==> src/rtl/sync_fifo_pkg.sv <==
// rtl/sync_fifo_pkg.sv - shared defaults and width helpers for the single-clock FIFO.
// The count width is one bit wider than the address, so DEPTH itself is representable.
package sync_fifo_pkg;

  localparam int DEF_DATA_WIDTH = 41;
  localparam int DEF_ADDR_WIDTH = 4;

  function automatic int count_width(input int addr_width);
    return addr_width + 1;
  endfunction

endpackage

==> src/rtl/sync_fifo_mem.sv <==
// rtl/sync_fifo_mem.sv - FIFO storage: one write port, one read address.
// SYNC_FIFO_FWFT_EN selects a combinational read; otherwise the read is registered on rd_en.
module sync_fifo_mem
  import sync_fifo_pkg::*;
#(
  parameter int DATA_WIDTH = DEF_DATA_WIDTH,
  parameter int ADDR_WIDTH = DEF_ADDR_WIDTH
) (
  input  logic                  clk,
  input  logic                  rst_n,
  input  logic                  wr_en,
  input  logic [ADDR_WIDTH-1:0] wr_addr,
  input  logic [DATA_WIDTH-1:0] wr_data,
  input  logic                  rd_en,
  input  logic [ADDR_WIDTH-1:0] rd_addr,
  output logic [DATA_WIDTH-1:0] rd_data
);

  localparam int DEPTH = 1 << ADDR_WIDTH;

  // Storage is deliberately not reset; only the control state defines validity.
  logic [DATA_WIDTH-1:0] mem [DEPTH];

  always_ff @(posedge clk) begin
    if (wr_en) mem[wr_addr] <= wr_data;
  end

`ifdef SYNC_FIFO_FWFT_EN
  logic unused_ctrl;
  assign unused_ctrl = rst_n ^ rd_en;
  assign rd_data = mem[rd_addr];
`else
  always_ff @(posedge clk or negedge rst_n) begin
    if (!rst_n) rd_data <= '0;
    else if (rd_en) rd_data <= mem[rd_addr];
  end
`endif

endmodule

==> src/rtl/sync_fifo_ctrl.sv <==
// rtl/sync_fifo_ctrl.sv - single-clock FIFO controller: pointers, count, levels, sticky errors.
// Define SYNC_FIFO_FWFT_EN for first-word-fall-through reads; default is a registered read.
module sync_fifo_ctrl
  import sync_fifo_pkg::*;
#(
  parameter int DATA_WIDTH = DEF_DATA_WIDTH,
  parameter int ADDR_WIDTH = DEF_ADDR_WIDTH
) (
  input  logic                                 clk,
  input  logic                                 rst_n,
  input  logic                                 flush,
  input  logic                                 wr_en,
  input  logic [DATA_WIDTH-1:0]                wr_data,
  input  logic                                 rd_en,
  output logic [DATA_WIDTH-1:0]                rd_data,
  output logic                                 rd_valid,
  output logic                                 full,
  output logic                                 empty,
  output logic                                 almost_full,
  output logic                                 almost_empty,
  input  logic [count_width(ADDR_WIDTH)-1:0]   af_level,
  input  logic [count_width(ADDR_WIDTH)-1:0]   ae_level,
  output logic [count_width(ADDR_WIDTH)-1:0]   count,
  output logic                                 overflow,
  output logic                                 underflow,
  input  logic                                 clr_err
);

  localparam int CW = count_width(ADDR_WIDTH);
  localparam logic [CW-1:0] DEPTH = CW'(1 << ADDR_WIDTH);

  logic [ADDR_WIDTH-1:0] wr_ptr, rd_ptr;
  logic                  wr_acc, rd_acc;
  logic [DATA_WIDTH-1:0] mem_rd_data;

  assign full         = (count == DEPTH);
  assign empty        = (count == '0);
  assign almost_full  = (count >= af_level);
  assign almost_empty = (count <= ae_level);

  assign wr_acc = wr_en & ~full & ~flush;
  assign rd_acc = rd_en & ~empty & ~flush;

  always_ff @(posedge clk or negedge rst_n) begin
    if (!rst_n) begin
      wr_ptr <= '0;
      rd_ptr <= '0;
      count  <= '0;
    end else if (flush) begin
      wr_ptr <= '0;
      rd_ptr <= '0;
      count  <= '0;
    end else begin
      if (wr_acc) wr_ptr <= wr_ptr + ADDR_WIDTH'(1);
      if (rd_acc) rd_ptr <= rd_ptr + ADDR_WIDTH'(1);
      case ({wr_acc, rd_acc})
        2'b10:   count <= count + CW'(1);
        2'b01:   count <= count - CW'(1);
        default: count <= count;
      endcase
    end
  end

  // A new rejected request outranks a coincident clear so no event is lost.
  always_ff @(posedge clk or negedge rst_n) begin
    if (!rst_n) begin
      overflow  <= 1'b0;
      underflow <= 1'b0;
    end else begin
      overflow  <= (wr_en & full & ~flush) | (overflow & ~clr_err);
      underflow <= (rd_en & empty & ~flush) | (underflow & ~clr_err);
    end
  end

  sync_fifo_mem #(
    .DATA_WIDTH(DATA_WIDTH),
    .ADDR_WIDTH(ADDR_WIDTH)
  ) u_mem (
    .clk     (clk),
    .rst_n   (rst_n),
    .wr_en   (wr_acc),
    .wr_addr (wr_ptr),
    .wr_data (wr_data),
    .rd_en   (rd_acc),
    .rd_addr (rd_ptr),
    .rd_data (mem_rd_data)
  );

`ifdef SYNC_FIFO_FWFT_EN
  assign rd_valid = ~empty;
  assign rd_data  = empty ? '0 : mem_rd_data;
`else
  // flush never coincides with rd_acc, so this also clears rd_valid on flush.
  always_ff @(posedge clk or negedge rst_n) begin
    if (!rst_n) rd_valid <= 1'b0;
    else        rd_valid <= rd_acc;
  end
  assign rd_data = mem_rd_data;
`endif

endmodule

==> config.mk <==
export PLATFORM = asap7
export DESIGN_NAME = sync_fifo_ctrl
export DESIGN_NICKNAME = d
export VERILOG_FILES = /design/src/rtl/sync_fifo_pkg.sv /design/src/rtl/sync_fifo_mem.sv /design/src/rtl/sync_fifo_ctrl.sv
export SDC_FILE = /design/constraint.sdc
export NUM_CORES = 1
export LEC_CHECK = 0
export ABC_AREA = 1
export BUFFER_PORTS_ARGS = -buffer_cell BUFx2_ASAP7_75t_R
export CAP_MARGIN = 25
export CORE_ASPECT_RATIO = 1.4
export CORE_MARGIN = 1.2
export CORE_UTILIZATION = 55
export CORNER = BC
export DETAILED_ROUTE_END_ITERATION = 10
export PLACE_DENSITY_LB_ADDON = 0.25
export SLEW_MARGIN = 15
export SYNTH_ARGS = -nofsm -noshare
export SYNTH_HDL_FRONTEND = slang
export SYNTH_SLANG_ARGS = --single-unit
==> constraint.sdc <==
# times in ps, capacitances in fF
create_clock -name clk -period 368 [get_ports clk]
set_clock_uncertainty 15 [all_clocks]
set_input_delay 36.8 -clock clk [delete_from_list [all_inputs] [get_ports clk]]
set_output_delay 36.8 -clock clk [all_outputs]
set_load 5 [all_outputs]
==> impl_results.md, run 1 <==
* Clock slew at reported path FFs at 22 ps
* Clock share of power at 22.4%
* Share of the synthesized area in the top cell type at 39.66%
* Post-Place Setup Slack at 27.35 ps
* Slew Viols, Final at 140
* Commonest non-fill, non-tap cell in the layout: NAND2x1
* Total CTS buffers at 35
* Pin count of the biggest net entering global routing at 169
* Synth area leaders: DFFHQNx1, OA21x2, NAND2x1, AO21x1, AOI21x1
* Largest area contributor in the netlist: DFFHQNx1
* Core Region at 868.9 µm²
* Number of global-route vias before repair at 29,596
* GRT Residual Overflow at 0
* PwrDens at 18,160 nW/µm²
* Final-report setup violation count at 20
* Die area at 1027 µm²
* RD Place Congestion at 0.5631
* Mapped Area at 482.3 µm²
* CTS tree: built
* Routed WL per cell at 2.690 µm
* CTS H-tree lvls at 2
* Final Cell Area at 508.9 µm²
* Total Power at 9.243 mW
* Peak supply drop at 6.731 mV
* Comb pwr share at 35.8%
* Sequential element share of the synthesized area at 44.14%
* Netlist cell types at 33
* Via density at 8.358
* Flop and latch count out of synthesis at 713
* Die Y at 37.44 µm
* Max clock buf depth at 3
* ANT cells at 0
* Ys Warns at 1
* Final Cycle Share at 155.4%
* Ports at 110
* Layout cell share with drive strength beyond 1 at 29.70%
* Startpoint types: flip-flop
* Run status: finished, violations left
* Worst skew pair latency at 74 ps
* Root cell of the clock tree: BUFx8
* Placed Area at 485.9 µm²
* Clock sink count at 713
* Fin crit period at 571.9 ps
* Cell Int Power at 6.108 mW
* Worst path slowest cell: AO21x1
* Syn_area_per_cell at 0.1362 µm²
* Via count at 32,748
* Synthesis-to-finish area growth at 5.516%
* Top_reg_cell synth: DFFHQNx1
* Post-CTS Resized at 0
* DRT Pass-1 Iters at 4
* Fin cells at 3,918
* Final ANT Viol Nets at 0
* Final WS setup at -203.9 ps
* Final net count at 3,693
* WS Path Type: flip-flop to flip-flop
* Final hold violation count at 0
* RSZ-0062 raised after global routing: no
* Data required, critical path at 408 ps
* CP Data Arrival Time at 612 ps
* CP Cell Sequence: BUFx24 -> AO21x1 -> AO21x1 -> NAND3x1 -> AOI21x1 -> AOI21x1
* Failing checks: slew limit, setup timing
* Die Width at 27.43 µm
* Max-cap check violation count at 0
* Worst-margin pin slew at 878.1 ps
* Switch Pwr at 3.135 mW
* All-Layer GR Usage at 12.04%
* Post-CTS setup buffer count at 0
* # DRC at 0
* Seq pwr share at 41.8%
* Initial Util at 55.51%
* Std-Cell Rows at 129
* Cells after synthesis at 3,541
* Hold crit path type: primary input to flip-flop
* Fillers at 4,278
* Ys async rst share at 7.994%
* I/O Buffers at 109
* Crit-path max cell delay at 99 ps
* Critical path peak fanout at 168
* Post-Route WL at 10,540 µm
* Most frequent cells in the layout: NAND2x1, OA21x2, DFFHQNx1
* Max Freq at 1749 MHz
* CTS Hold Buffers Added at 117
* First-pass GRT wire length at 16,210 µm
* Net Sw Frac at 33.91%
* Detailed Route Iter0 Violations at 684
* Endpoint class of the critical path: flip-flop
* HPWL reported at the end of detailed placement at 6121 µm
* Placed Instances at 3,738
* Max-slew headroom at -174.4%
* Leakage at 348.1 nW
==> per-stage QoR <==
step / hold WS [ps] / utilization, % / TNS [ps]
2_1_floorplan: 4.897 / - / 0
3_3_place_gp: 29.04 / 55.92 / 0
3_5_place_dp: 29.00 / 55.92 / 0
4_1_cts: 0.06838 / 58.57 / 0
5_1_grt: 0.6372 / 58.57 / 0
6_report: 3.857 / 58.57 / -3297
==> flip-flops by register name, summed over array words and instances, names as in the netlist <==
name and cells:
count 5, overflow 1, rd_ptr 4, rd_valid 1
u_mem.mem 656, u_mem.rd_data 41, underflow 1, wr_ptr 4
==> worst paths after layout <==
kind	cells past startpoint	slack (ps)	startpoint	end
max in group asynchronous	7	224	rst_n	u_mem.rd_data[0]$_DFFE_PN0P_
min reg2reg	2	29	u_mem.mem[14][22]$_DFFE_PP_	u_mem.mem[14][22]$_DFFE_PP_
max	6	-204	rd_ptr[0]$_DFFE_PN0P_	u_mem.rd_data[4]$_DFFE_PN0P_
min	4	4	wr_data[38]	u_mem.mem[9][38]$_DFFE_PP_
max reg2reg	6	-204	rd_ptr[0]$_DFFE_PN0P_	u_mem.rd_data[4]$_DFFE_PN0P_
min in group asynchronous	6	11	rst_n	u_mem.rd_data[4]$_DFFE_PN0P_
==> cell type report <==
type / count / area, µm² / share of cell area [%]
sequential: 713 / 212.9 / 41.83
inverter: 67 / 3.047 / 0.5987
multi-input combinational: 2438 / 240.4 / 47.23
tap: 258 / 7.523 / 1.478
clock buffer: 52 / 13.57 / 2.667
timing repair buffer: 322 / 28.14 / 5.529
clock inverter: 11 / 0.9185 / 0.1805
tie: 57 / 2.493 / 0.4899
==> metal layers <==
metal,GRT usage (%),vias up,routed length [µm]
M1,-,12043,-
M2,28.60,18659,3951
M3,26.05,1910,5422
M4,1.865,136,987
M5,1.656,0,179
M6,0,0,0
M7,0,-,0
==> cell usage after synthesis (3+ instances only) <==
master / number
NAND3x1: 42
INVx1: 66
OA21x2: 661
BUFx4: 4
BUFx6f: 19
NAND2x2: 18
DFFASRHQNx1: 57
DFFHQNx1: 656
AO21x1: 501
AOI21x1: 210
BUFx3: 41
NAND2x1: 665
NOR2x1: 133
AND3x1: 10
BUFx2: 246
AND2x2: 9
BUFx4f: 12
OAI21x1: 129
AO32x1: 3
OAI22x1: 42
==> cells by family (layout without fill, tap and decap cells) <==
| kind of cell | Yosys count | in the layout | share of synthesized area [%] |
|---|---|---|---|
| xor+xnor | 3 | 3 | 0.09975 |
| flops | 713 | 713 | 44.14 |
| compound gates | 1551 | 1551 | 32.77 |
| other cells | 1 | 57 | 0.009068 |
| fa+ha+maj | 3 | 3 | 0.1118 |
| buf+inv | 389 | 452 | 6.021 |
| simple gates | 881 | 881 | 16.85 |
==> power by group through the flow <==
stage          clock network, mW  registers [mW]  logic [mW]
2_1_floorplan                  0            3.94        2.83
3_3_place_gp                   0            3.96        3.20
3_5_place_dp                   0            3.97        3.23
4_1_cts                     2.08            3.87        3.27
5_1_grt                     2.15            3.88        3.43
6_report                    2.07            3.86        3.31
==> critical path: cells and delay by family, from the launching register on <==
family / cells / cell delay [ps]
flip-flops: 1 / 67
buffers and inverters: 1 / 37
AND/OR/NAND/NOR: 1 / 13
AO/OA/AOI/OAI: 4 / 142
Note: power is estimated with default switching activity, not from simulation.
==> run 2, diff against run 1 <==
Settings changed: CORE_ASPECT_RATIO 1.4 to 1.75, CORE_UTILIZATION 55 to 40, CTS_BUF_LIST from default to BUFx4_ASAP7_75t_R BUFx8_ASAP7_75t_R.
==> run 2 against run 1 <==
  * The run now ends clean
  * First-iteration DRC count shrank 27%
  * Critical endpoint is now count[3]$_DFFE_PN0P_
  * Die area grew 35%
  * Clock power grew 21%
  * Sequential cell count is the same
  * Design area grew 3.5%
  * Hold slack gained 1.7 ps
  * Via count shrank 0.60%
  * Final cell count grew 7.7%
  * Sequential share of layout area shrank 1.4 points
==> impl_results.md, run 2 (synthesis gave the netlist of run 1 again) <==
* Run status: complete, no violations
* WL M2 at 4530 µm (+15%)
* Layout cell share with drive strength beyond 1 at 32.20% (+2.5 points)
* Die area at 1385 µm² (+35%)
* Max reg flops at 656 (unchanged)
* Die Width at 28.65 µm (+4.5%)
* Final Cell Area at 526.5 µm² (+3.5%)
* Endpoint class of the critical path: flip-flop
* RSZ-0062 raised after global routing: no
* Critical path peak fanout at 11 (-93%)
* Commonest non-fill, non-tap cell in the layout: NAND2x1
* Post-Place Setup Slack at 25.91 ps (-1.437 ps)
* Clock slew at reported path FFs at 13 ps (-8 ps)
* Hold crit path type: primary input to async pin
* Worst skew pair latency at 73 ps (about the same)
* Largest registers: u_mem.mem x656, u_mem.rd_data x41, count x5
* Synthesis-to-finish area growth at 9.159%
* Total negative slack at 0 ps (+3297 ps)
* WS Path Type: flip-flop to flip-flop
* Pin count of the biggest net entering global routing at 85 (-50%)
* Worst-margin pin slew at 190.3 ps (-687.8 ps)
* First-pass GRT wire length at 17,030 µm (+5.1%)
* Slew Viols, Final at 0 (-100%)
* DR WL M3 at 5764 µm (+6.3%)
* Final net count at 3,793 (+2.7%)
* Leakage at 360.3 nW (+3.5%)
* DR WL M4 at 706 µm (-28%)
* Initial Util at 40.36% (-15 points)
* Total CTS buffers at 77 (+120%)
* I/O Buffers at 109 (unchanged)
* Post-Route WL at 11,250 µm (+6.8%)
* PwrDens at 18,380 nW/µm² (+1.2%)
* CTS H-tree lvls at 3 (+1)
* Ports at 110 (unchanged)
* Final Cycle Share at 93.19% (-62 points)
* Final hold violation count at 0 (unchanged)
* Most frequent cells in the layout: NAND2x1, OA21x2, DFFHQNx1
* Max-slew headroom at 40.52% (+210 points)
* Root cell of the clock tree: BUFx8
* Final WS setup at 25.07 ps (+229.0 ps)
* HPWL reported at the end of detailed placement at 6564 µm (+7.2%)
* Peak supply drop at 6.814 mV (+1.2%)
* RD Place Congestion at 0.5476 (-2.8%)
* Final ANT Viol Nets at 0 (unchanged)
* Data required, critical path at 413 ps (+5 ps)
* Via count at 32,552 (-0.60%)
* Fin crit period at 342.9 ps (-229.0 ps)
* # DRC at 0 (unchanged)
* Max clock buf depth at 3 (unchanged)
* Core Region at 1195 µm² (+38%)
* ANT cells at 0 (unchanged)
* All-Layer GR Usage at 9.693% (-2.4 points)
* GRT Residual Overflow at 0 (unchanged)
* Most flops, register: u_mem.mem
* Max Freq at 2916 MHz (+67%)
* DRT Pass-1 Iters at 4 (unchanged)
* CP Data Arrival Time at 388 ps (-224 ps)
* Total Power at 9.677 mW (+4.7%)
* Placed Area at 493.5 µm² (+1.6%)
* Final-report setup violation count at 0 (-100%)
* Via density at 7.717 (-7.7%)
* Routed WL per cell at 2.668 µm (-0.83%)
* Fillers at 6,009 (+40%)
* Clock sink count at 713 (unchanged)
* Reg2Reg Depth at 10 (+4)
* Startpoint types: flip-flop
* Detailed Route Iter0 Violations at 497 (-27%)
* Die Y at 48.34 µm (+29%)
* Max-cap check violation count at 0 (unchanged)
* CTS tree: built
* Number of global-route vias before repair at 29,780 (+0.62%)
* Post-CTS setup buffer count at 0 (unchanged)
* Std-Cell Rows at 169 (+31%)
==> run 2: cell count changes in the layout (fill, tap and decap cells not counted), moves of 5 or more <==
cell,change
BUFx16f,-32
BUFx2,+34
BUFx3,+5
BUFx4,+28
BUFx6f,+10
BUFx8,+97
==> run 2: final cells by class <==
type | instances | area (µm²) | share of cell area (%)
Inverter | 67 | 3.062 | 0.5815
Multi-Input combinational cell | 2438 | 240.4 | 45.65
Tap cell | 423 | 12.33 | 2.343
Timing Repair Buffer | 380 | 33.90 | 6.438
Sequential cell | 713 | 212.9 | 40.44
Clock buffer | 130 | 20.70 | 3.932
Tie cell | 57 | 2.493 | 0.4735
Clock inverter | 10 | 0.7727 | 0.1468
==> run 2: power by group <==
group	leakage (nW)	total (mW)	internal, mW	switching [mW]
Sequential	90.2	3.86	3.60	0.263
Combinational	252	3.30	1.43	1.88
Clock	18.2	2.51	1.44	1.08
Total	360	9.68	6.46	3.22
==> run 2: repair_timing <==
| action | CTS | global route |
|---|---|---|
| resized for setup | 0 | 0 |
| setup endpoints to repair | 0 | 0 |
| hold buffers | 158 | 0 |
| endpoints found under the hold margin | 697 | 0 |
==> run 2: final timing paths <==
path / from / endpoint / slack (ps)
setup / recovery: count[2]$_DFFE_PN0P_ / count[3]$_DFFE_PN0P_ / 25
max in group asynchronous: rst_n / u_mem.rd_data[35]$_DFFE_PN0P_ / 291
setup reg to reg: count[2]$_DFFE_PN0P_ / count[3]$_DFFE_PN0P_ / 25
hold reg to reg: u_mem.mem[7][37]$_DFFE_PP_ / u_mem.mem[7][37]$_DFFE_PP_ / 30
hold / removal: rst_n / u_mem.rd_data[17]$_DFFE_PN0P_ / 6
min in group clk: wr_data[40] / u_mem.mem[9][40]$_DFFE_PP_ / 8
==> run 2: through the flow <==
step	hold WS (ps)	util, %	cells
after floorplan	4.897	-	3597
after global placement	29.02	41.30	3920
final	5.591	44.06	4218
after CTS	0.09382	44.06	4218
after global routing	2.363	44.06	4218
after detailed placement	28.98	41.30	3920
==> run 2: per-layer routing <==
layer,part of all wire (%),GRT usage [%]
M7,0,0
M6,0,0
M5,2.2,2.068
M4,6.3,1.450
M3,51,20.84
M2,40,22.50
==> run 2: critical path, cell delays in order, from the launching register on <==
cell and delay (ps):
DFFASRHQNx1 59, NAND2x2 21, NOR2x2 15, AOI21x1 33, INVx1 23, NAND2x2 27, FAx1 36, FAx1 30
XNOR2x2 30, XOR2x2 24, AO21x1 13
==> run 3, diff against run 2 <==
Clock period 368 ps to 370 ps, I/O delays scaled along.
==> run 3 against run 2 <==
  * Hold slack better by 0.93 ps
  * Largest cell class unchanged
  * Count of clock-buffer cells in the layout down 3
  * Power down 1.6%
  * Largest power group unchanged
  * Sequential share of layout area up 0.094 points
  * Via count about the same
==> impl_results.md, run 3 (synthesis gave the netlist of run 1 again) <==
* Ports at 110 (unchanged)
* ANT cells at 0 (unchanged)
* HPWL reported at the end of detailed placement at 6770 µm (+3.1%)
* Critical R2R Capture: count[3]$_DFFE_PN0P_
* Total negative slack at 0 ps (unchanged)
* Max Freq at 2961 MHz (+1.5%)
* Reg2Reg Depth at 10 (unchanged)
* Hold crit path type: primary input to flip-flop
* Core Region at 1195 µm² (unchanged)
* First-pass GRT wire length at 17,110 µm (+0.49%)
* Final net count at 3,797 (+0.11%)
* Synthesis-to-finish area growth at 8.905%
* Fin cells at 4,221 (+0.071%)
* Layout cell share with drive strength beyond 1 at 32.23% (about the same)
* Die area at 1385 µm² (unchanged)
* Final Cell Area at 525.3 µm² (-0.23%)
* Clock share of power at 25.1% (-0.9 points)
* Net Sw Frac at 33.33% (+0.10 points)
* Clock slew at reported path FFs at 13 ps (about the same)
* Reg-to-reg startpoint: count[2]$_DFFE_PN0P_
* Comb pwr share at 34.5% (+0.4 points)
* Initial Util at 40.36% (unchanged)
* # DRC at 0 (unchanged)
* Leakage at 359.3 nW (-0.29%)
* CP Data Arrival Time at 382 ps (-5 ps)
* Startpoint types: flip-flop
* Top Metal Used: M5
* Max clock buf depth at 3 (unchanged)
* Root cell of the clock tree: BUFx8
* Most frequent cells in the layout: NAND2x1, OA21x2, DFFHQNx1
* Worst Hold Path EP: u_mem.mem[4][29]$_DFFE_PP_
* Routed WL per cell at 2.700 µm (+1.2%)
* Final hold violation count at 0 (unchanged)
* Total CTS buffers at 75 (-2.6%)
* Die Width at 28.65 µm (unchanged)
* PwrDens at 18,140 nW/µm² (-1.3%)
* DR WL M3 at 5775 µm (+0.19%)
* CTS Hold Buffers Added at 144 (-8.9%)
* Detailed Route Iter0 Violations at 560 (+13%)
* Clock sink count at 713 (unchanged)
* Data required, critical path at 415 ps (+2 ps)
* RSZ-0062 raised after global routing: no
* CTS tree: built
* GRT Residual Overflow at 0 (unchanged)
* Max-cap check violation count at 0 (unchanged)
* Total Power at 9.527 mW (-1.6%)
* Max-slew headroom at 38.31% (-2.2 points)
* WS Path Type: flip-flop to flip-flop
* Post-CTS setup buffer count at 0 (unchanged)
* CTS H-tree lvls at 3 (unchanged)
* Seq pwr share at 40.4% (+0.5 points)
* R2R Setup Slk at 32 ps (+7 ps)
* Critical path peak fanout at 11 (unchanged)
* Final Cycle Share at 91.29% (-1.9 points)
* RD Place Congestion at 0.5568 (+1.7%)
* WL M2 at 4606 µm (+1.7%)
* Max reg flops at 656 (unchanged)
* Hold Worst Slack at 6.522 ps (+0.9308 ps)
* Number of global-route vias before repair at 29,317 (-1.6%)
* Die Y at 48.34 µm (unchanged)
* Cell Int Power at 6.352 mW (-1.7%)
* Via count at 32,569 (+0.052%)
* Final-report setup violation count at 0 (unchanged)
* Commonest non-fill, non-tap cell in the layout: NAND2x1
* Std-Cell Rows at 169 (unchanged)
* Hold Crit Start: wr_data[29]
* Fin crit period at 337.8 ps (-5.160 ps)
* Finished Core Util at 43.96% (-0.10 points)
* Largest registers: u_mem.mem x656, u_mem.rd_data x41, count x5
* Post-Place Setup Slack at 33.92 ps (+8.011 ps)
* Final WS setup at 32.23 ps (+7.160 ps)
* I/O Buffers at 109 (unchanged)
* Most flops, register: u_mem.mem
* DR WL M4 at 751 µm (+6.4%)
* Final ANT Viol Nets at 0 (unchanged)
* All-Layer GR Usage at 9.783% (+0.090 points)
* Post-CTS Resized at 0 (unchanged)
* Post-Route WL at 11,400 µm (+1.3%)
* Run status: complete, no violations
* Placed Instances at 3,940 (+0.51%)
* Placed Area at 494.5 µm² (+0.20%)
* Pin count of the biggest net entering global routing at 83 (-2.4%)
* Via density at 7.716 (about the same)
* Worst-margin pin slew at 197.4 ps (+7.054 ps)
* Switch Pwr at 3.175 mW (-1.3%)
* DRT Pass-1 Iters at 4 (unchanged)
* Endpoint class of the critical path: flip-flop
* Hold Crit Depth at 4
* Slew Viols, Final at 0 (unchanged)
* Worst skew pair latency at 73 ps (about the same)
* Peak supply drop at 5.996 mV (-12%)
## run 3: changes by cell type in the layout (fill, tap and decap cells not counted), sizes merged
cell,delta
BUF,+3
## run 3: metal layers
| metal | GRT usage, % | vias to the layer above |
|---|---|---|
| M3 | 20.81 | 1311 |
| M5 | 2.051 | 0 |
| M2 | 22.95 | 18764 |
| M7 | 0 | - |
| M1 | - | 12287 |
| M6 | 0 | 0 |
| M4 | 1.524 | 207 |
## run 3: worst max-delay path by stage
| stage | start | endpoint | slack (ps) | cells past startpoint |
|---|---|---|---|---|
| after detailed placement | count[2]$_DFFE_PN0P_ | count[3]$_DFFE_PN0P_ | 34 | 10 |
| after global placement | flush | count[3]$_DFFE_PN0P_ | 36 | 11 |
| final | count[2]$_DFFE_PN0P_ | count[3]$_DFFE_PN0P_ | 32 | 10 |
| after CTS | count[2]$_DFFE_PN0P_ | count[3]$_DFFE_PN0P_ | 33 | 10 |
| after global routing | count[2]$_DFFE_PN0P_ | count[3]$_DFFE_PN0P_ | 22 | 10 |
| after floorplan | count[1]$_DFFE_PN0P_ | count[3]$_DFFE_PN0P_ | 54 | 11 |
## run 3: critical path, cell delays in order, from the launching register on
cell         delay, ps
DFFASRHQNx1         59
NAND2x2             21
NOR2x2              15
AOI21x1             32
INVx1               22
NAND2x2             26
FAx1                36
FAx1                29
XNOR2x2             29
XOR2x2              23
AO21x1              13
## run 3: area by class of cell
class	count	area, µm²
multi-input cells	2438	240.4
inverters	67	3.062
clock buffers	127	19.60
repair buffers	386	33.87
fillers	6005	669.8
clock inverters	10	0.6853
flip-flops and latches	713	212.9
well taps	423	12.33
tie cells	57	2.493
## run 3: power by group through the flow
stage	sequential, mW	combinational [mW]	clock (mW)
2_1_floorplan	3.92	2.81	0
3_3_place_gp	3.94	3.24	0
3_5_place_dp	3.94	3.25	0
4_1_cts	3.85	3.29	2.42
5_1_grt	3.86	3.43	2.50
6_report	3.84	3.29	2.39
